This run uses the IHP SG13G2 PDK with a modified .lib file. The gates' delay, capacitance and power values were changed, so the results differ from those of the original IHP SG13G2. The other PDK files (.lef, .gds, wire RC) are unchanged.

[src/rtl/imul_dot_accum_pkg.sv]
// Shared definitions for the multiply-accumulate stage: message width and the
// controller state encodings used by the RTL and by anything tracing it.
package imul_dot_accum_pkg;

   localparam int unsigned MSG_NBITS = 32;

   typedef enum logic [1:0] {
      ST_ACCUM = 2'd0,
      ST_DONE  = 2'd1
   } state_e;

endpackage

[src/rtl/imul_dot_accum_ctrl.sv]
// Two-state controller: accepts products until the group is full, then offers
// the result and waits for the consumer. Handshake outputs depend only on state.
module imul_dot_accum_ctrl
   import imul_dot_accum_pkg::*;
(
   input  logic clk,
   input  logic reset,
   input  logic in_val_i,
   input  logic out_rdy_i,
   input  logic last_i,
   output logic in_rdy_o,
   output logic out_val_o,
   output logic in_go_o,
   output logic out_go_o
);

   state_e state_q;
   state_e state_d;

   always_ff @(posedge clk) begin
      if (reset) begin
         state_q <= ST_ACCUM;
      end else begin
         state_q <= state_d;
      end
   end

   // The unused encoding neither accepts nor offers anything; it just recovers.
   always_comb begin
      state_d   = ST_ACCUM;
      in_rdy_o  = 1'b0;
      out_val_o = 1'b0;
      case (state_q)
         ST_ACCUM: begin
            in_rdy_o = 1'b1;
            state_d  = (in_val_i && last_i) ? ST_DONE : ST_ACCUM;
         end
         ST_DONE: begin
            out_val_o = 1'b1;
            state_d   = out_rdy_i ? ST_ACCUM : ST_DONE;
         end
         default: begin
            state_d = ST_ACCUM;
         end
      endcase
      in_go_o  = in_val_i && in_rdy_o;
      out_go_o = out_val_o && out_rdy_i;
   end

endmodule

[src/rtl/imul_dot_accum.sv]
// Sums each group of p_len unsigned products from the multiplier and emits one
// 32-bit result per group, flagging any carry out of bit 31 within the group.
module imul_dot_accum
   import imul_dot_accum_pkg::*;
#(
   parameter int p_len       = 4,
   parameter int p_cnt_nbits = 8
) (
   input  logic                 clk,
   input  logic                 reset,
   input  logic                 in_val,
   output logic                 in_rdy,
   input  logic [MSG_NBITS-1:0] in_msg,
   output logic                 out_val,
   input  logic                 out_rdy,
   output logic [MSG_NBITS-1:0] out_msg,
   output logic                 out_ovf
);

   localparam logic [p_cnt_nbits-1:0] LAST_CNT = p_cnt_nbits'(p_len - 1);

   logic [MSG_NBITS-1:0]   sum_reg;
   logic [MSG_NBITS-1:0]   sum_d;
   logic [p_cnt_nbits-1:0] cnt_reg;
   logic [p_cnt_nbits-1:0] cnt_d;
   logic                   ovf_reg;
   logic                   ovf_d;
   logic [MSG_NBITS:0]     add_full;
   logic                   last;
   logic                   in_go;
   logic                   out_go;

   imul_dot_accum_ctrl u_ctrl (
      .clk       (clk),
      .reset     (reset),
      .in_val_i  (in_val),
      .out_rdy_i (out_rdy),
      .last_i    (last),
      .in_rdy_o  (in_rdy),
      .out_val_o (out_val),
      .in_go_o   (in_go),
      .out_go_o  (out_go)
   );

   // Top bit of the widened add is the carry out of bit 31.
   assign add_full = {1'b0, sum_reg} + {1'b0, in_msg};
   assign last     = (cnt_reg == LAST_CNT);

   always_comb begin
      sum_d = sum_reg;
      cnt_d = cnt_reg;
      ovf_d = ovf_reg;
      if (out_go) begin
         sum_d = '0;
         cnt_d = '0;
         ovf_d = 1'b0;
      end else if (in_go) begin
         sum_d = add_full[MSG_NBITS-1:0];
         cnt_d = cnt_reg + p_cnt_nbits'(1);
         ovf_d = ovf_reg | add_full[MSG_NBITS];
      end
   end

   always_ff @(posedge clk) begin
      if (reset) begin
         sum_reg <= '0;
         cnt_reg <= '0;
         ovf_reg <= 1'b0;
      end else begin
         sum_reg <= sum_d;
         cnt_reg <= cnt_d;
         ovf_reg <= ovf_d;
      end
   end

   assign out_msg = sum_reg;
   assign out_ovf = ovf_reg;

   a_hs_known: assert property (@(posedge clk) disable iff (reset)
      !$isunknown({in_val, out_rdy, in_rdy, out_val}));

endmodule

[config.mk]
export PLATFORM = ihp-sg13g2
export DESIGN_NAME = imul_dot_accum
export DESIGN_NICKNAME = d
export VERILOG_FILES = /design/src/rtl/imul_dot_accum_pkg.sv /design/src/rtl/imul_dot_accum_ctrl.sv /design/src/rtl/imul_dot_accum.sv
export SDC_FILE = /design/constraint.sdc
export NUM_CORES = 1
export LEC_CHECK = 0
export BUFFER_PORTS_ARGS = -buffer_cell sg13g2_buf_2
export CAP_MARGIN = 25
export CORE_ASPECT_RATIO = 0.7
export CORE_UTILIZATION = 52
export DETAILED_ROUTE_END_ITERATION = 16
export LIB_FILES = /design/modified/sg13g2_stdcell_typ_1p20V_25C.lib
export MAX_ROUTING_LAYER = Metal4
export PLACE_DENSITY = 0.79
export SKIP_LAST_GASP = 1
export SYNTH_ARGS = -nofsm -noshare
export SYNTH_HDL_FRONTEND = slang
export SYNTH_HIERARCHICAL = 1
export SYNTH_SLANG_ARGS = --single-unit
[constraint.sdc]
create_clock -name clk -period 1.3 [get_ports clk]
set_input_delay 0.13 -clock clk [delete_from_list [all_inputs] [get_ports clk]]
set_output_delay 0.13 -clock clk [all_outputs]
set_load 0.01 [all_outputs]
[ihp-sg13g2_excerpts/config.mk]
# From ihp-sg13g2/config.mk (excerpt)
# A value set with ?= is a default, which the design's own settings replace.
export DONT_USE_CELLS += \
sg13g2_lgcp_1 \
sg13g2_sighold \
sg13g2_slgcp_1 \
sg13g2_dfrbp_2
export CORE_MARGIN ?= 17.5
export PLACE_DENSITY ?= 0.65
export MIN_ROUTING_LAYER    ?= Metal2
export MAX_ROUTING_LAYER    ?= Metal5
[ihp-sg13g2_excerpts/tech.lef]
# From ihp-sg13g2/lef/sg13g2_tech.lef (excerpt)
LAYER Metal2
  TYPE ROUTING ;
  DIRECTION VERTICAL ;
  PITCH 0.48 ;
  WIDTH 0.20 ;
END Metal2
LAYER Metal3
  TYPE ROUTING ;
  DIRECTION HORIZONTAL ;
  PITCH 0.42 ;
  WIDTH 0.20 ;
END Metal3
LAYER Metal4
  TYPE ROUTING ;
  DIRECTION VERTICAL ;
  PITCH 0.48 ;
  WIDTH 0.20 ;
END Metal4
LAYER Metal5
  TYPE ROUTING ;
  DIRECTION HORIZONTAL ;
  PITCH 0.42 ;
  WIDTH 0.20 ;
END Metal5
# From ihp-sg13g2/lef/sg13g2_stdcell.lef (excerpt)
SITE CoreSite
  CLASS CORE ;
  SIZE 0.48 BY 3.78 ;
END CoreSite
[ihp-sg13g2_excerpts/setRC.tcl]
# From ihp-sg13g2/setRC.tcl (excerpt)
# kohm/um and pF/um, for estimates until the routed wires are extracted.
set_layer_rc -layer Metal2 -resistance 2.53519E-03 -capacitance 1.69121E-04
set_layer_rc -layer Metal3 -resistance 1.54329E-03 -capacitance 1.82832E-04
set_layer_rc -layer Metal4 -resistance 6.31424E-04 -capacitance 1.66454E-04
set_layer_rc -layer Metal5 -resistance 6.84051E-04 -capacitance 8.57431E-05
set_wire_rc -signal -resistance 2.07259E-03 -capacitance 1.73072E-04
set_wire_rc -clock -resistance 2.48603E-03 -capacitance 1.44812E-04
[ihp-sg13g2_excerpts/modified/cells.lib]
/* modified .lib: these are not the original PDK's values */
/* Excerpt of the modified library that the flow read. Cells: for some kinds of gate, the type with
   the most instances after synthesis of run 1. Some cells of the worst setup path after layout of
   run 1 are included. Some of that path's arcs have their delay table, with only the index points
   near the path's slews and loads. Of an arc's conditions, only those that set its delay on the
   path are kept. The other tables are samples, cut to their first index points. Everything else is
   left out. */
/* /design/modified/sg13g2_stdcell_typ_1p20V_25C.lib (modified) */
library (sg13g2_stdcell_typ_1p20V_25C) {
  delay_model : table_lookup;
  capacitive_load_unit (1,pf);
  leakage_power_unit : "1pW";
  time_unit : "1ns";
  voltage_unit : "1V";
  nom_voltage : 1.2;
  power_lut_template (POWER_7x7ds1) {
    variable_1 : input_transition_time;
    variable_2 : total_output_net_capacitance;
  }
  lu_table_template (TIMING_DELAY_7x7ds1) {
    variable_1 : input_net_transition;
    variable_2 : total_output_net_capacitance;
  }
  power_lut_template (passive_POWER_7x1ds1) {
    variable_1 : input_transition_time;
  }
  cell (sg13g2_a21oi_1) {
    area : 9.072;
    cell_leakage_power : 88.1473;
    pin (Y) {
      direction : "output";
      function : "!((A1*A2)+B1)";
    }
    pin (A1) {
      direction : "input";
      capacitance : 0.00268239;
    }
    pin (A2) {
      direction : "input";
      capacitance : 0.00271405;
    }
    pin (B1) {
      direction : "input";
      capacitance : 0.00256168;
    }
  }
  cell (sg13g2_a21oi_2) {
    area : 14.5152;
    pin (Y) {
      direction : "output";
      function : "!((A1*A2)+B1)";
      timing () {
        related_pin : "A1";
        timing_sense : negative_unate;
        timing_type : combinational;
        cell_fall (TIMING_DELAY_7x7ds1) {
          index_1 ("0.0186, 0.0966");
          index_2 ("0.001, 0.0468");
          values ( \
            "0.0364554, 0.134965", \
            "0.0643611, 0.177417" \
          );
        }
      }
    }
    pin (A1) {
      direction : "input";
      capacitance : 0.00517361;
    }
    pin (A2) {
      direction : "input";
      capacitance : 0.00541145;
    }
    pin (B1) {
      direction : "input";
      capacitance : 0.0050197;
    }
  }
  cell (sg13g2_and2_1) {
    area : 9.072;
    cell_leakage_power : 187.15;
    pin (X) {
      direction : "output";
      function : "(A*B)";
      timing () {
        related_pin : "A";
        timing_sense : positive_unate;
        timing_type : combinational;
        cell_rise (TIMING_DELAY_7x7ds1) {
          index_1 ("0.0186, 0.0966");
          index_2 ("0.001, 0.0234");
          values ( \
            "0.0556899, 0.113469", \
            "0.0827292, 0.141326" \
          );
        }
      }
    }
    pin (A) {
      direction : "input";
      capacitance : 0.0022883;
    }
    pin (B) {
      direction : "input";
      capacitance : 0.00228251;
    }
  }
  cell (sg13g2_buf_1) {
    area : 7.2576;
    cell_leakage_power : 94.8726;
    pin (X) {
      direction : "output";
      function : "A";
      timing () {
        related_pin : "A";
        timing_sense : positive_unate;
        timing_type : combinational;
        cell_rise (TIMING_DELAY_7x7ds1) {
          index_1 ("0.0186, 0.0966, 0.174");
          index_2 ("0.001, 0.0234, 0.039");
          values ( \
            "0.0298205, 0.069189, 0.0953346", \
            "0.0497846, 0.0895368, 0.115725", \
            "0.0622728, 0.102467, 0.128606" \
          );
        }
      }
    }
    pin (A) {
      direction : "input";
      capacitance : 0.00224076;
    }
  }
  cell (sg13g2_dfrbpq_1) {
    area : 48.9888;
    cell_leakage_power : 408.413;
    pin (Q) {
      direction : "output";
      function : "IQ";
    }
    pin (CLK) {
      direction : "input";
      capacitance : 0.00290816;
      internal_power () {
        rise_power (passive_POWER_7x1ds1) {
          index_1 ("0.0186, 0.0966");
          values ( \
            "0.00684902, 0.00660951" \
          );
        }
      }
    }
    pin (D) {
      direction : "input";
      capacitance : 0.0014906;
    }
    pin (RESET_B) {
      direction : "input";
      capacitance : 0.00534099;
    }
    ff (IQ,IQN) {
      clear : "RESET_B'";
      clocked_on : "CLK";
      next_state : "D";
    }
  }
  cell (sg13g2_dfrbpq_2) {
    area : 50.8032;
    pin (Q) {
      direction : "output";
      function : "IQ";
      timing () {
        related_pin : "CLK";
        timing_sense : non_unate;
        timing_type : rising_edge;
        cell_rise (TIMING_DELAY_7x7ds1) {
          index_1 ("0.0186, 0.0966, 0.174");
          index_2 ("0.001, 0.0468");
          values ( \
            "0.133983, 0.191396", \
            "0.164022, 0.221428", \
            "0.184572, 0.241965" \
          );
        }
      }
    }
    pin (CLK) {
      direction : "input";
      capacitance : 0.00291801;
    }
    pin (D) {
      direction : "input";
      capacitance : 0.00149444;
    }
    pin (RESET_B) {
      direction : "input";
      capacitance : 0.00538726;
    }
    ff (IQ,IQN) {
      clear : "RESET_B'";
      clocked_on : "CLK";
      next_state : "D";
    }
  }
  cell (sg13g2_inv_1) {
    area : 5.4432;
    cell_leakage_power : 92.6147;
    pin (Y) {
      direction : "output";
      function : "!(A)";
      timing () {
        related_pin : "A";
        timing_sense : negative_unate;
        timing_type : combinational;
        cell_rise (TIMING_DELAY_7x7ds1) {
          index_1 ("0.0186, 0.0966, 0.174");
          index_2 ("0.001, 0.0234, 0.039");
          values ( \
            "0.0152179, 0.0628237, 0.0948214", \
            "0.0294767, 0.0942605, 0.127533", \
            "0.0365999, 0.119162, 0.156315" \
          );
        }
      }
    }
    pin (A) {
      direction : "input";
      capacitance : 0.00266673;
    }
  }
  cell (sg13g2_mux2_1) {
    area : 18.144;
    cell_leakage_power : 204.461;
    pin (X) {
      direction : "output";
      function : "(!S*A0)+(S*A1)";
      timing () {
        related_pin : "S";
        timing_sense : negative_unate;
        timing_type : combinational;
        when : "(A0 * !A1)";
        cell_fall (TIMING_DELAY_7x7ds1) {
          index_1 ("0.0186, 0.0966");
          index_2 ("0.001, 0.0234, 0.039");
          values ( \
            "0.128905, 0.190356, 0.223954", \
            "0.159953, 0.221337, 0.255049" \
          );
        }
      }
    }
    pin (A0) {
      direction : "input";
      capacitance : 0.00291958;
    }
    pin (A1) {
      direction : "input";
      capacitance : 0.00302884;
    }
    pin (S) {
      direction : "input";
      capacitance : 0.00530283;
    }
  }
  cell (sg13g2_nand2_1) {
    area : 7.2576;
    cell_leakage_power : 82.0581;
    pin (Y) {
      direction : "output";
      function : "!(A*B)";
    }
    pin (A) {
      direction : "input";
      capacitance : 0.00256848;
    }
    pin (B) {
      direction : "input";
      capacitance : 0.00265053;
    }
  }
  cell (sg13g2_nand4_1) {
    area : 10.8864;
    pin (Y) {
      direction : "output";
      function : "!(A*B*C*D)";
      timing () {
        related_pin : "A";
        timing_sense : negative_unate;
        timing_type : combinational;
        cell_fall (TIMING_DELAY_7x7ds1) {
          index_1 ("0.0966, 0.174");
          index_2 ("0.001, 0.0234");
          values ( \
            "0.051636, 0.167091", \
            "0.0630559, 0.187702" \
          );
        }
      }
    }
    pin (A) {
      direction : "input";
      capacitance : 0.00255522;
    }
    pin (B) {
      direction : "input";
      capacitance : 0.0026792;
    }
    pin (C) {
      direction : "input";
      capacitance : 0.00269587;
    }
    pin (D) {
      direction : "input";
      capacitance : 0.00266941;
    }
  }
  cell (sg13g2_nor2_1) {
    area : 7.2576;
    cell_leakage_power : 89.5574;
    pin (Y) {
      direction : "output";
      function : "!(A+B)";
      timing () {
        related_pin : "B";
        timing_sense : negative_unate;
        timing_type : combinational;
        cell_rise (TIMING_DELAY_7x7ds1) {
          index_1 ("0.0186, 0.0966");
          index_2 ("0.001, 0.0234");
          values ( \
            "0.0219751, 0.104088", \
            "0.0361573, 0.125977" \
          );
        }
      }
      internal_power () {
        related_pin : "B";
        rise_power (POWER_7x7ds1) {
          index_1 ("0.0186, 0.0966, 0.174");
          index_2 ("0.001, 0.0234");
          values ( \
            "0.00145998, 0.00173305", \
            "0.00140546, 0.0015675", \
            "0.00150617, 0.00155305" \
          );
        }
      }
    }
    pin (A) {
      direction : "input";
      capacitance : 0.00264539;
    }
    pin (B) {
      direction : "input";
      capacitance : 0.00253958;
    }
  }
  cell (sg13g2_o21ai_1) {
    area : 9.072;
    cell_leakage_power : 148.169;
    pin (Y) {
      direction : "output";
      function : "!((A1+A2)*B1)";
      timing () {
        related_pin : "A2";
        timing_sense : negative_unate;
        timing_type : combinational;
        cell_rise (TIMING_DELAY_7x7ds1) {
          index_1 ("0.0966, 0.174");
          index_2 ("0.001, 0.0234, 0.039");
          values ( \
            "0.065923, 0.188994, 0.269787", \
            "0.0814065, 0.215096, 0.296218" \
          );
        }
      }
    }
    pin (A1) {
      direction : "input";
      capacitance : 0.00394471;
    }
    pin (A2) {
      direction : "input";
      capacitance : 0.0039085;
    }
    pin (B1) {
      direction : "input";
      capacitance : 0.00375527;
    }
  }
  cell (sg13g2_or2_1) {
    area : 9.072;
    cell_leakage_power : 184.981;
    pin (X) {
      direction : "output";
      function : "(A+B)";
      timing () {
        related_pin : "A";
        timing_sense : positive_unate;
        timing_type : combinational;
        cell_rise (TIMING_DELAY_7x7ds1) {
          index_1 ("0.0186, 0.0966");
          index_2 ("0.001, 0.0234");
          values ( \
            "0.055803, 0.121118", \
            "0.0925951, 0.158428" \
          );
        }
      }
    }
    pin (A) {
      direction : "input";
      capacitance : 0.00232062;
    }
    pin (B) {
      direction : "input";
      capacitance : 0.00215929;
    }
  }
  cell (sg13g2_tiehi) {
    area : 7.2576;
    cell_leakage_power : 63.8727;
    pin (L_HI) {
      direction : "output";
      function : "1";
    }
  }
  cell (sg13g2_xor2_1) {
    area : 14.5152;
    cell_leakage_power : 164.487;
    pin (X) {
      direction : "output";
      function : "(A^B)";
      timing () {
        related_pin : "B";
        timing_sense : positive_unate;
        timing_type : combinational;
        when : "!A";
        cell_fall (TIMING_DELAY_7x7ds1) {
          index_1 ("0.0186, 0.0966");
          index_2 ("0.001, 0.0234, 0.039");
          values ( \
            "0.0566751, 0.0993132, 0.123947", \
            "0.0785246, 0.122174, 0.147018" \
          );
        }
      }
      internal_power () {
        related_pin : "B";
        rise_power (POWER_7x7ds1) {
          index_1 ("0.0186, 0.0966, 0.174");
          index_2 ("0.001, 0.0234");
          values ( \
            "0.00734733, 0.00691441", \
            "0.00662679, 0.00656939", \
            "0.00646586, 0.00648776" \
          );
        }
      }
    }
    pin (A) {
      direction : "input";
      capacitance : 0.00517074;
    }
    pin (B) {
      direction : "input";
      capacitance : 0.00462205;
    }
  }
}
Results with the modified .lib:
# Yosys cells after proc, flatten, opt, wreduce, memory -nomap -nowiden
# Cells that the tools add are included.
# classes
addsub	2
n_eq_ne	2
mux	5
bitwise_logic	1
n_reduce_logical	5
# ops
operator	count
adder 32 x 32 -> 33 bit	1
adder 8 x 1 -> 8 bit, second input constant	1
== test 8 x 2 -> 1 bit, second input constant	1
two-way mux 1 bit	4
case mux 2 bit (2 select lines)	1
logical AND 1 bit	3
== test 2 x 1 -> 1 bit, second input constant	1
logical NOT 2 bit	1
OR reduction 2 bit	1
bitwise OR 1 bit	1
# totals
ff_bits	43
in_bits	36
output_inout_bits	35
wordCells	19

# Depth between registers and ports, before layout
# Gate-level depths: netlist of run 1.
# logic_depth
depth_word	4
ltp_mapped	15
depth_no_buf	13

# Hierarchy
# Netlist of run 1, hierarchy kept.
# by_module_without_submodules
module	instances	cells_per_inst	area_per_inst_um2	seq_area_each_um2
imul_dot_accum	1	420	5740.5	2008.5
imul_dot_accum_ctrl	1	8	116.1	49.0

# Worst setup path after synthesis of run 1
# No wires, ideal clock.
# synth_timing
path_kind	register -> register
start	register sum_reg[1], in the netlist out_msg[1]
end	register sum_reg[19], in the netlist out_msg[19]
setup_time_ns	0.093
arrival_ns	1.425
required_ns	1.207
setup_slack_ns	-0.218
path_stages_with_launch	15
path_buffers	1
synth_period_minus_slack_ns	1.518
cell_sequence	dfrbpq_1 a22oi_1 o21ai_1 a21oi_2 a221oi_1 buf_2 o21ai_1 o21ai_1 nand4_1 o21ai_1 nand2_1 nand4_1 mux2_1 xor2_1 nor2_1
# synth_via
elab_chain_len	1
# synth_lines
item	line_no	text
start, declared	imul_dot_accum.sv:22	logic [MSG_NBITS-1:0] sum_reg;
start signal, assigned	imul_dot_accum.sv:70	sum_reg <= sum_d;
adder 32 x 32 -> 33 bit	imul_dot_accum.sv:46	assign add_full = {1'b0, sum_reg} + {1'b0, in_msg};
# No other way between the ends.
# A chain may end at the register's enable or synchronous reset.

# Worst setup path after layout of run 1
# Ends and elaborated chain as after synthesis.

# Cells and area after synthesis of run 1, for the excerpt's cell types
# synth_cell_usage
lib_cell	count	area_um2
nor2_1	68	493.5
nand2_1	49	355.6
xor2_1	45	653.2
dfrbpq_1	42	2057.5
o21ai_1	30	272.2
a21oi_1	19	172.4
buf_1	19	137.9
inv_1	13	70.8
nand4_1	12	130.6
and2_1	11	99.8
or2_1	9	81.6
mux2_1	3	54.4
a21oi_2	3	43.5
tiehi	2	14.5
other types (15)	103	1219.0
total	428	5856.6

# Slew, load and delay along the final worst setup path of run 1
# With extracted wires. A load is pins plus wire; the timer also models wire resistance, so a delay can differ from the table's value at that load.
# layout_launch
path_kind	register -> register
launch_clock_arrival_ns	0.1278
# layout_arcs
lib_cell	pins	edges	input_wire_delay_ns	in_slew_ns	output_load_pF	arc_delay_ns
dfrbpq_2	CLK -> Q	rise -> rise	0.0000	0.0271	0.0088	0.1470
a22oi_1	A1 -> Y	rise -> fall	0.0001	0.0261	0.0086	0.0812
o21ai_1	A1 -> Y	fall -> rise	0.0001	0.0742	0.0098	0.1123
buf_1	A -> X	rise -> rise	0.0000	0.0972	0.0102	0.0662
nand2_1	A -> Y	rise -> fall	0.0000	0.0311	0.0068	0.0366
a221oi_1	B2 -> Y	fall -> rise	0.0001	0.0315	0.0041	0.1415
buf_2	A -> X	rise -> rise	0.0000	0.1210	0.0140	0.0728
buf_1	A -> X	rise -> rise	0.0003	0.0255	0.0096	0.0467
buf_8	A -> X	rise -> rise	0.0001	0.0286	0.0162	0.0400
a21oi_2	A1 -> Y	rise -> fall	0.0002	0.0131	0.0195	0.0737
o21ai_1	A1 -> Y	fall -> rise	0.0002	0.0752	0.0104	0.1160
nand4_1	A -> Y	rise -> fall	0.0000	0.1016	0.0124	0.1115
o21ai_1	A2 -> Y	fall -> rise	0.0002	0.1066	0.0068	0.1000
nand2_1	A -> Y	rise -> fall	0.0000	0.0822	0.0084	0.0525
nand4_1	A -> Y	fall -> rise	0.0001	0.0416	0.0107	0.0400
mux2_1	S -> X	rise -> fall	0.0002	0.0428	0.0051	0.1498
xor2_1	B -> X	fall -> fall	0.0000	0.0374	0.0033	0.0663
nor2_1	B -> Y	fall -> rise	0.0000	0.0331	0.0018	0.0276
# layout_capture
arrival_ns	1.6110
required_ns	1.3401
setup_slack_ns	-0.2709

Results with the modified .lib:
==> impl_metrics.json, run 1 <==
{
  "cts_hold_buffers": 0,
  "worst_ir_drop_vdd_uv": 7990,
  "drive_above_1_share_pct": 17.3,
  "ios": 71,
  "ys_warn_count": 4,
  "fin_crit_sh_pct": 121,
  "clkTransAtPathRegs_ns": 0.03,
  "pwr-share-comb_pct": 35.2,
  "place_hpwl_mm": 10.2,
  "design_area_um2": 7840,
  "swShare_pct": 35.3,
  "cts_tree": "built",
  "startpoint": "out_msg[1]",
  "grtUsageTotal_pct": 12.3,
  "fin_nets": 689,
  "rr_startpoint": "out_msg[1]",
  "wl_metal3_mm": 5.16,
  "drv_fanout": 0,
  "crit_fanout": 4,
  "clkPwrFrac_pct": 19.0,
  "vias": 3546,
  "setup_viol": 23,
  "p_sw_uw": 994,
  "routabilityCongestion": 0.612,
  "postSynthAreaPerCell_um2": 13.7,
  "ant_nets": 0,
  "fin_tns_setup_ns": -4.12,
  "die_w_um": 162,
  "fin_crit_ns": 1.57,
  "yosysUniqueCellTypes": 29,
  "taps": 0,
  "cp.arrival_ns": 1.61,
  "drt-vias-per-instance": 5.39,
  "wl_metal2_mm": 7.07,
  "endpoint_kind": "flip-flop",
  "fmax_ghz": 0.637,
  "netlist_area_um2": 5860,
  "area_delta_synth_final_pct": 33.8,
  "layout.area.seq_um2": 2060,
  "worstHoldStart": "reset",
  "fin_skew_ns": 0.00509,
  "fin_ws_ns": -0.271,
  "critPathLaunchType": "flip-flop",
  "relSlewSlack_pct": 92.4,
  "die_area_um2": 20000,
  "insertion_delay_ns": 0.13,
  "power_density_nw_per_um2": 360,
  "overflow": 0,
  "tightestPinTransition_ns": 0.190,
  "drv_slew": 0,
  "ys_seq_area_share_pct": 35.1,
  "grt_pass1_vias": 3562,
  "total_leakage_power_nw": 239,
  "critical_path_class": "flip-flop to flip-flop",
  "numCtsBuffers": 9,
  "firstDrtPassIters": 4,
  "io_buffers": 70,
  "ys_ff_latch": 42,
  "drt_iter0_markers": 185,
  "min_path_type": "primary input to flip-flop",
  "grt_max_degree": 9,
  "largest_reg_flops": 32,
  "cts_root_buf": "buf_4",
  "die_h_um": 124,
  "final_util_pct": 71.4,
  "rsz0062_at_grt": "true",
  "dpl-instance-area_um2": 7510,
  "p_seq_share_pct": 45.8,
  "intPower_mw": 1.83,
  "finalHoldViolCount": 0,
  "fin_hold_ws_ns": 0.0894,
  "postSynthCellCount": 428,
  "status": "finished, violations left",
  "clk_path_buf_depth": 2,
  "core-area_um2": 11000,
  "violations": "negative setup slack",
  "worstPathRequired_ns": 1.34,
  "wl_per_cell_um": 19.5,
  "cts_max_level": 3,
  "grt_pass1_wl_mm": 21.2,
  "antenna_found_initial": 0,
  "drt_wl_total_mm": 12.9,
  "n_fill_cell": 576,
  "maxCapViolations": 0,
  "clock_sinks": 42,
  "std_cell_rows": 23,
  "multi_input_area_um2": 3640,
  "diodes": 0,
  "drc": 0,
  "initial_core_util_pct": 53.4,
  "wl_metal4_um": 626,
  "place_ws_ns": -0.255
}
## power by group through the flow
stage,clock [mW],combinational [mW],sequential (mW)
2_1_floorplan,0,0.533,1.33
3_3_place_gp,0,0.906,1.29
3_5_place_dp,0,0.941,1.30
4_1_cts,0.550,0.974,1.29
5_1_grt,0.606,1.11,1.31
6_report,0.537,0.992,1.29
## cell families (layout without fill, tap and decap cells)
logic type      after synthesis  after routing  synth area share (%)
xor+xnor                     67             67                  16.6
simple gates                213            213                  31.7
other cells                   2             42                 0.248
flops                        42             42                  35.1
mux                           3              3                 0.929
compound gates               68             68                  11.7
buf+inv                      33            223                  3.72
## synth_stat cells, drive strengths merged
cell / n / share of area (%)
or2: 9 / 1.4
and3: 4 / 0.87
nand2b: 10 / 1.5
o21ai: 30 / 4.6
a221oi: 4 / 0.99
a21oi: 22 / 3.7
xnor2: 22 / 5.5
mux2: 3 / 0.93
nand3: 13 / 2.0
nand4: 12 / 2.2
a21o: 4 / 0.87
nand2: 49 / 6.1
or3: 1 / 0.22
nor2b: 2 / 0.31
and2: 11 / 1.7
nor2: 68 / 8.4
nor3: 7 / 1.3
xor2: 45 / 11
nor4: 10 / 1.9
nand3b: 16 / 3.5
buf: 20 / 2.5
tiehi: 2 / 0.25
inv: 13 / 1.2
dfrbpq: 42 / 35
or4: 1 / 0.25
a22oi: 8 / 1.5
## stage by stage
stage,std cells,total power [mW]
floorplan,468,1.87
global placement,630,2.20
detailed placement,630,2.24
CTS,655,2.82
global route,658,3.03
finish,658,2.82
## layer usage
| metal | part of all wire [%] | track usage, % | vias up |
|---|---|---|---|
| Metal1 | - | - | 1895 |
| Metal5 | 0 | - | - |
| Metal3 | 40 | 13.0 | 131 |
| Metal4 | 4.9 | 0.383 | 0 |
| Metal2 | 55 | 23.3 | 1520 |
## layout make-up
type,count,share of cell area [%]
multi-input combinational,351,46.5
sequential,42,26.3
timing repair buffer,194,20.2
tie,42,3.89
clock buffer,10,1.76
inverter,13,0.903
clock inverter,6,0.417
## critical path, cell delays in order (launching register included)
cell      delay, ns
dfrbpq_2       0.15
a22oi_1        0.08
o21ai_1        0.11
buf_1          0.07
nand2_1        0.04
a221oi_1       0.14
buf_2          0.07
buf_1          0.05
buf_8          0.04
a21oi_2        0.07
o21ai_1        0.12
nand4_1        0.11
o21ai_1        0.10
nand2_1        0.05
nand4_1        0.04
mux2_1         0.15
xor2_1         0.07
nor2_1         0.03
## worst paths after layout
kind | endpoint | slack, ns | cells after the start
setup reg to reg | out_msg[19] | -0.27 | 17
hold / removal | u_ctrl/state_q[0] | 0.09 | 2
hold reg to reg | cnt_reg[5] | 0.25 | 2
setup / recovery | out_msg[19] | -0.27 | 17
## cells in the final DEF, fill, tap and decap left out, types with 13 or more instances in the layout
master	netlist	layout
buf_1	19	111
buf_2	1	81
nor2_1	68	67
nand2_1	49	49
xor2_1	45	45
tiehi	2	42
dfrbpq_1	42	39
o21ai_1	30	30
xnor2_1	22	22
inv_1	13	19
nand3b_1	16	16
nand3_1	13	13
## timing repair
item                                    4_1_cts  5_1_grt
gates cloned                                  0        0
pin swaps                                    32        6
endpoints found under the setup margin       21       25
resized for setup                            13        0
setup buffers                                14        3
Power figures use the tool's default switching activity.
==> inputs of run 2 (changes only) <==
--- a/config.mk
+++ b/config.mk
@@ -5,6 +5,7 @@
 export SDC_FILE = /design/constraint.sdc
 export NUM_CORES = 1
 export LEC_CHECK = 0
+export ABC_AREA = 1
 export BUFFER_PORTS_ARGS = -buffer_cell sg13g2_buf_2
 export CAP_MARGIN = 25
 export CORE_ASPECT_RATIO = 0.7
Results with the modified .lib:
==> run 2 against run 1 <==
Compared with the run above: the flow still finishes with violations (negative setup slack); via count down 1.9%; highest routed layer unchanged; non-clock buffer count shrank 37; register-to-register slack better by 0.18 ns; fmax up 13%; power down 7.4%; routed wire length up 1.0%; utilization shrank 2.7 points; first-iteration DRC count is 19% lower; clock-buffer cell count fell by 1; sequential power fell by 3%; die area shrank 0.54%.
==> impl_metrics.json, run 2 <==
{
  "worst_ir_drop_vdd_uv": 6310,
  "diodes": 0,
  "ys.flop_type": "dfrbpq_1",
  "antenna_found_initial": 0,
  "initial_core_util_pct": 53.2,
  "insertion_delay_ns": 0.13,
  "critical_path_class": "flip-flop to flip-flop",
  "endpoint_kind": "flip-flop",
  "taps": 0,
  "fin_crit_sh_pct": 107,
  "synthTopCellsByArea": "dfrbpq_1, nor2_1, nand2_2",
  "grtUsageTotal_pct": 11.5,
  "finalHoldViolCount": 0,
  "setup_viol": 7,
  "io_buffers": 70,
  "routabilityCongestion": 0.664,
  "drc": 0,
  "die_w_um": 161,
  "synth.most_common_cell": "nor2_1",
  "synth_top_area_share_pct": 35.4,
  "ys_warn_count": 4,
  "fin_crit_ns": 1.39,
  "cpMostUsedCell": "buf_1",
  "violations": "negative setup slack",
  "synthTopCellsByCount": "nor2_1, nand2_1, nand2_2",
  "netlist_area_um2": 5820,
  "place_hpwl_mm": 9.21,
  "cts_root_buf": "buf_4",
  "critPathLaunchType": "flip-flop",
  "cts_max_level": 3,
  "std_cell_rows": 23,
  "rsz0062_at_grt": "true",
  "total_leakage_power_nw": 265,
  "r2r-end": "out_msg[4]",
  "drive_above_1_share_pct": 25.0,
  "die_area_um2": 19900,
  "numCtsBuffers": 9,
  "multi_input_area_um2": 3410,
  "drt_wl_total_mm": 13.0,
  "core-area_um2": 10900,
  "rrSetupSlack_ns": -0.09,
  "yosysTopAreaCell": "dfrbpq_1",
  "fin_skew_ns": 0.00429,
  "cts_tree": "built",
  "power_density_nw_per_um2": 348,
  "postSynthAreaPerCell_um2": 12.3,
  "ys_ff_latch": 42,
  "final_common_cell": "buf_1",
  "relSlewSlack_pct": 94.2,
  "ios": 71,
  "fin_ws_ns": -0.0895,
  "drt-vias-per-instance": 5.18,
  "drv_slew": 0,
  "fin_hold_ws_ns": 0.122,
  "tightestPinTransition_ns": 0.146,
  "finalPower_mw": 2.61,
  "wl_per_cell_um": 19.3,
  "n_fill_cell": 578,
  "grt_max_degree": 9,
  "fmax_ghz": 0.720,
  "fin_cells": 672,
  "ys_seq_area_share_pct": 35.4,
  "clk_path_buf_depth": 2,
  "path_delay_family": "buffers and inverters",
  "r2r_cells": 30,
  "clkTransAtPathRegs_ns": 0.03,
  "grt_pass1_vias": 3351,
  "drt_iter0_markers": 149,
  "min_path_type": "primary input to flip-flop",
  "crit_end": "out_msg[4]",
  "yosysUniqueCellTypes": 30,
  "maxCapViolations": 0,
  "overflow": 0,
  "cp.arrival_ns": 1.42,
  "worstPathRequired_ns": 1.33,
  "area_delta_synth_final_pct": 29.1,
  "clock_sinks": 42,
  "fin_tns_setup_ns": -0.178,
  "ant_nets": 0,
  "layout.area.seq_um2": 2060,
  "startpoint": "out_msg[1]",
  "vias": 3479,
  "largest_reg_flops": 32,
  "drv_fanout": 0,
  "grt_pass1_wl_mm": 19.6,
  "final_cell_mix": "buf_1, nor2_1, buf_2",
  "place_inst": 589,
  "postSynthCellCount": 471,
  "die_h_um": 123,
  "cp_num_buf_inv": 22,
  "cpPeakStageDelay_ns": 0.16,
  "crit_fanout": 4,
  "fin_nets": 704,
  "cp.depth": 30,
  "status": "finished, violations left",
  "rr_startpoint": "out_msg[1]",
  "firstDrtPassIters": 4,
  "place_ws_ns": -0.0401,
  "cpMaxStageDelayCell": "dfrbpq_2"
}
-- run 2: repair_timing --
action / in CTS / in global routing
setup buffers: 47 / 32
endpoints found under the setup margin: 6 / 14
gates cloned: 0 / 0
gates resized for setup: 3 / 10
pin swaps: 1 / 10
endpoints found under the hold margin: 0 / 0
hold buffers: 0 / 0
-- run 2: metal layers --
layer   wire length, um  up-vias  part of all wire, %  track usage (%)
Metal1                -     1849                    -                -
Metal2             6900     1512                   53             21.3
Metal3             5420      118                   42             12.9
Metal4              665        0                  5.1                0
Metal5                0        -                    0                -
-- run 2: worst min-delay path, delay by kind of cell --
kind | cells | cell delay, ns
AND/OR/NAND/NOR | 2 | 0.07
buffers and inverters | 1 | 0.03
-- run 2: cell type report --
class,instances,share of cell area [%]
Clock buffer,9,1.74
Clock inverter,6,0.435
Inverter,50,3.96
Multi-Input combinational cell,366,45.4
Sequential cell,42,27.5
Tie cell,42,4.06
Timing Repair Buffer,157,16.9
-- run 2: cell families after synthesis --
| group | share of synthesized area, % |
|---|---|
| AO/OA/AOI/OAI | 7.49 |
| XOR/XNOR | 6.99 |
| buffers and inverters | 6.49 |
| flip-flops | 35.4 |
| other | 0.250 |
| AND/OR/NAND/NOR | 43.4 |
-- run 2: how the worst min path moves through the flow --
stage	from	to	slack, ns	depth (start not counted)
5_1_grt	reset	u_ctrl/state_q[0]	0.10	3
3_3_place_gp	cnt_reg[7]	cnt_reg[7]	0.21	2
2_1_floorplan	cnt_reg[5]	cnt_reg[5]	0.21	2
3_5_place_dp	cnt_reg[5]	cnt_reg[5]	0.22	2
4_1_cts	reset	u_ctrl/state_q[0]	0.11	3
6_report	reset	u_ctrl/state_q[0]	0.12	3
-- run 2: per-stage QoR --
step	instance area, um2	util, %
2_1_floorplan	6110	-
3_3_place_gp	6800	62.2
3_5_place_dp	6800	62.2
4_1_cts	7310	66.9
5_1_grt	7510	68.7
6_report	7510	68.7
-- run 2: report_power, final --
group | total (mW) | internal [mW] | switching [mW]
sequential | 1.25 | 1.18 | 0.0727
clock | 0.514 | 0.188 | 0.326
combinational | 0.849 | 0.329 | 0.519
==> inputs of run 3 (changes only) <==
--- a/config.mk
+++ b/config.mk
@@ -11,6 +11,7 @@
 export CORE_ASPECT_RATIO = 0.7
 export CORE_UTILIZATION = 52
 export DETAILED_ROUTE_END_ITERATION = 16
+export GPL_TIMING_DRIVEN = 0
 export LIB_FILES = /design/modified/sg13g2_stdcell_typ_1p20V_25C.lib
 export MAX_ROUTING_LAYER = Metal4
 export PLACE_DENSITY = 0.79
Results with the modified .lib:
==> run 3 against run 2 <==
Compared with the run above: the flow still finishes with violations (negative setup slack); sequential share of layout area grew 0.36 points; critical endpoint is now out_msg[5]; routed wire length grew 0.49%; flip-flop and latch count is the same; global-route usage grew 0.43 points; die area is the same; hold slack lost 0.0022 ns; clock power grew 2%; highest routed layer unchanged; power shrank 0.50%; utilization shrank 0.90 points; clock skew grew 0.0021 ns.
==> impl_metrics.json, run 3 (synthesis results as in run 2) <==
{
  "firstDrtPassIters": 4,
  "rsz0062_at_grt": "true",
  "clk_path_buf_depth": 2,
  "clkTransAtPathRegs_ns": 0.03,
  "die_w_um": 161,
  "critPathLaunchType": "flip-flop",
  "cts_max_level": 3,
  "power_density_nw_per_um2": 351,
  "drt_iter0_markers": 160,
  "drc": 0,
  "fin_crit_sh_pct": 106,
  "finalHoldViolCount": 0,
  "grt_max_degree": 9,
  "status": "finished, violations left",
  "largest_reg_flops": 32,
  "finalPower_mw": 2.60,
  "fin_tns_setup_ns": -0.398,
  "final_common_cell": "nor2_1",
  "min_path_type": "primary input to flip-flop",
  "relSlewSlack_pct": 94.6,
  "drive_above_1_share_pct": 25.0,
  "crit_fanout": 4,
  "fin_crit_ns": 1.38,
  "worst_ir_drop_vdd_uv": 13500,
  "r2r_cells": 28,
  "drt_wl_total_mm": 13.1,
  "die_h_um": 123,
  "place_inst": 592,
  "cts_hold_buffers": 0,
  "overflow": 0,
  "wl_per_cell_um": 19.7,
  "cts_root_buf": "buf_4",
  "std_cell_rows": 23,
  "initial_core_util_pct": 53.2,
  "grt_pass1_wl_mm": 20.0,
  "n_fill_cell": 580,
  "fin_ws_ns": -0.0833,
  "place_hpwl_mm": 9.93,
  "final_util_pct": 67.8,
  "drv_slew": 0,
  "antenna_found_initial": 0,
  "critical_path_class": "flip-flop to flip-flop",
  "io_buffers": 70,
  "grtUsageTotal_pct": 12.0,
  "routabilityCongestion": 0.661,
  "diodes": 0,
  "insertion_delay_ns": 0.13,
  "taps": 0,
  "wl_metal3_mm": 5.74,
  "place_ws_ns": -0.0469,
  "fin_nets": 693,
  "cpMostUsedCell": "buf_1",
  "fin_cells": 661,
  "drv_fanout": 0,
  "wl_metal2_mm": 6.79,
  "fmax_ghz": 0.723,
  "violations": "negative setup slack",
  "holdPathStages": 3,
  "tightestPinTransition_ns": 0.136,
  "cp.arrival_ns": 1.42,
  "vias": 3428,
  "cpMaxStageDelayCell": "dfrbpq_2",
  "ant_nets": 0,
  "grt_pass1_vias": 3352,
  "numCtsBuffers": 9,
  "clock_sinks": 42,
  "drt-vias-per-instance": 5.19,
  "final_cell_mix": "nor2_1, buf_1, buf_2",
  "total_leakage_power_nw": 272,
  "core-area_um2": 10900,
  "fin_skew_ns": 0.00644,
  "cts_tree": "built",
  "worstPathRequired_ns": 1.34,
  "ios": 71,
  "setup_viol": 9,
  "cpPeakStageDelay_ns": 0.16,
  "endpoint_kind": "flip-flop",
  "maxCapViolations": 0,
  "wl_metal4_um": 519,
  "rrSetupSlack_ns": -0.08,
  "area_delta_synth_final_pct": 27.4,
  "die_area_um2": 19900
}
## run 3: layer usage
layer | GRT usage (%) | share of wire [%]
Metal5 | - | 0
Metal4 | 0.158 | 4.0
Metal3 | 13.7 | 44
Metal2 | 21.4 | 52
## run 3: critical path: cells and delay by family, from the launching register on
| kind | cells | cell delay [ns] |
|---|---|---|
| AOI/OAI and AO/OA | 2 | 0.14 |
| xor gates and xnor gates | 1 | 0.07 |
| buffers and inverters | 19 | 0.72 |
| DFF | 1 | 0.16 |
| and+or+nand+nor | 6 | 0.21 |
## run 3: report_power, final
group          switching (mW)  internal (mW)
combinational           0.514          0.318
clock                   0.334          0.188
sequential             0.0688           1.18
## run 3: metrics by stage
| step | hold WS (ns) | area (um2) |
|---|---|---|
| finish | 0.120 | 7410 |
| global route | 0.105 | 7410 |
| CTS | 0.112 | 7210 |
| detailed placement | 0.219 | 6820 |
| global placement | 0.215 | 6740 |
| floorplan | 0.206 | 6110 |
## run 3: worst paths after layout
path | from | end
worst max register to register | out_msg[1] | out_msg[5]
worst max-delay path | out_msg[1] | out_msg[5]
worst min register to register | cnt_reg[0] | cnt_reg[0]
worst min-delay path | reset | u_ctrl/state_q[0]
## run 3: area by class of cell
| type | instances | area [um2] | share of cell area [%] |
|---|---|---|---|
| sequential | 42 | 2060 | 27.8 |
| timing repair buffer | 135 | 1110 | 15.0 |
| inverter | 50 | 298 | 4.02 |
| buffer | 11 | 79.8 | 1.08 |
| clock buffer | 9 | 131 | 1.76 |
| clock inverter | 6 | 32.7 | 0.441 |
| multi-input combinational | 366 | 3390 | 45.8 |
| tie | 42 | 305 | 4.11 |
## run 3: repair_timing
| action | in CTS | in global routing |
|---|---|---|
| pin swaps | 3 | 4 |
| setup buffers | 31 | 27 |
| setup endpoints to repair | 7 | 13 |
| resized for setup | 2 | 8 |
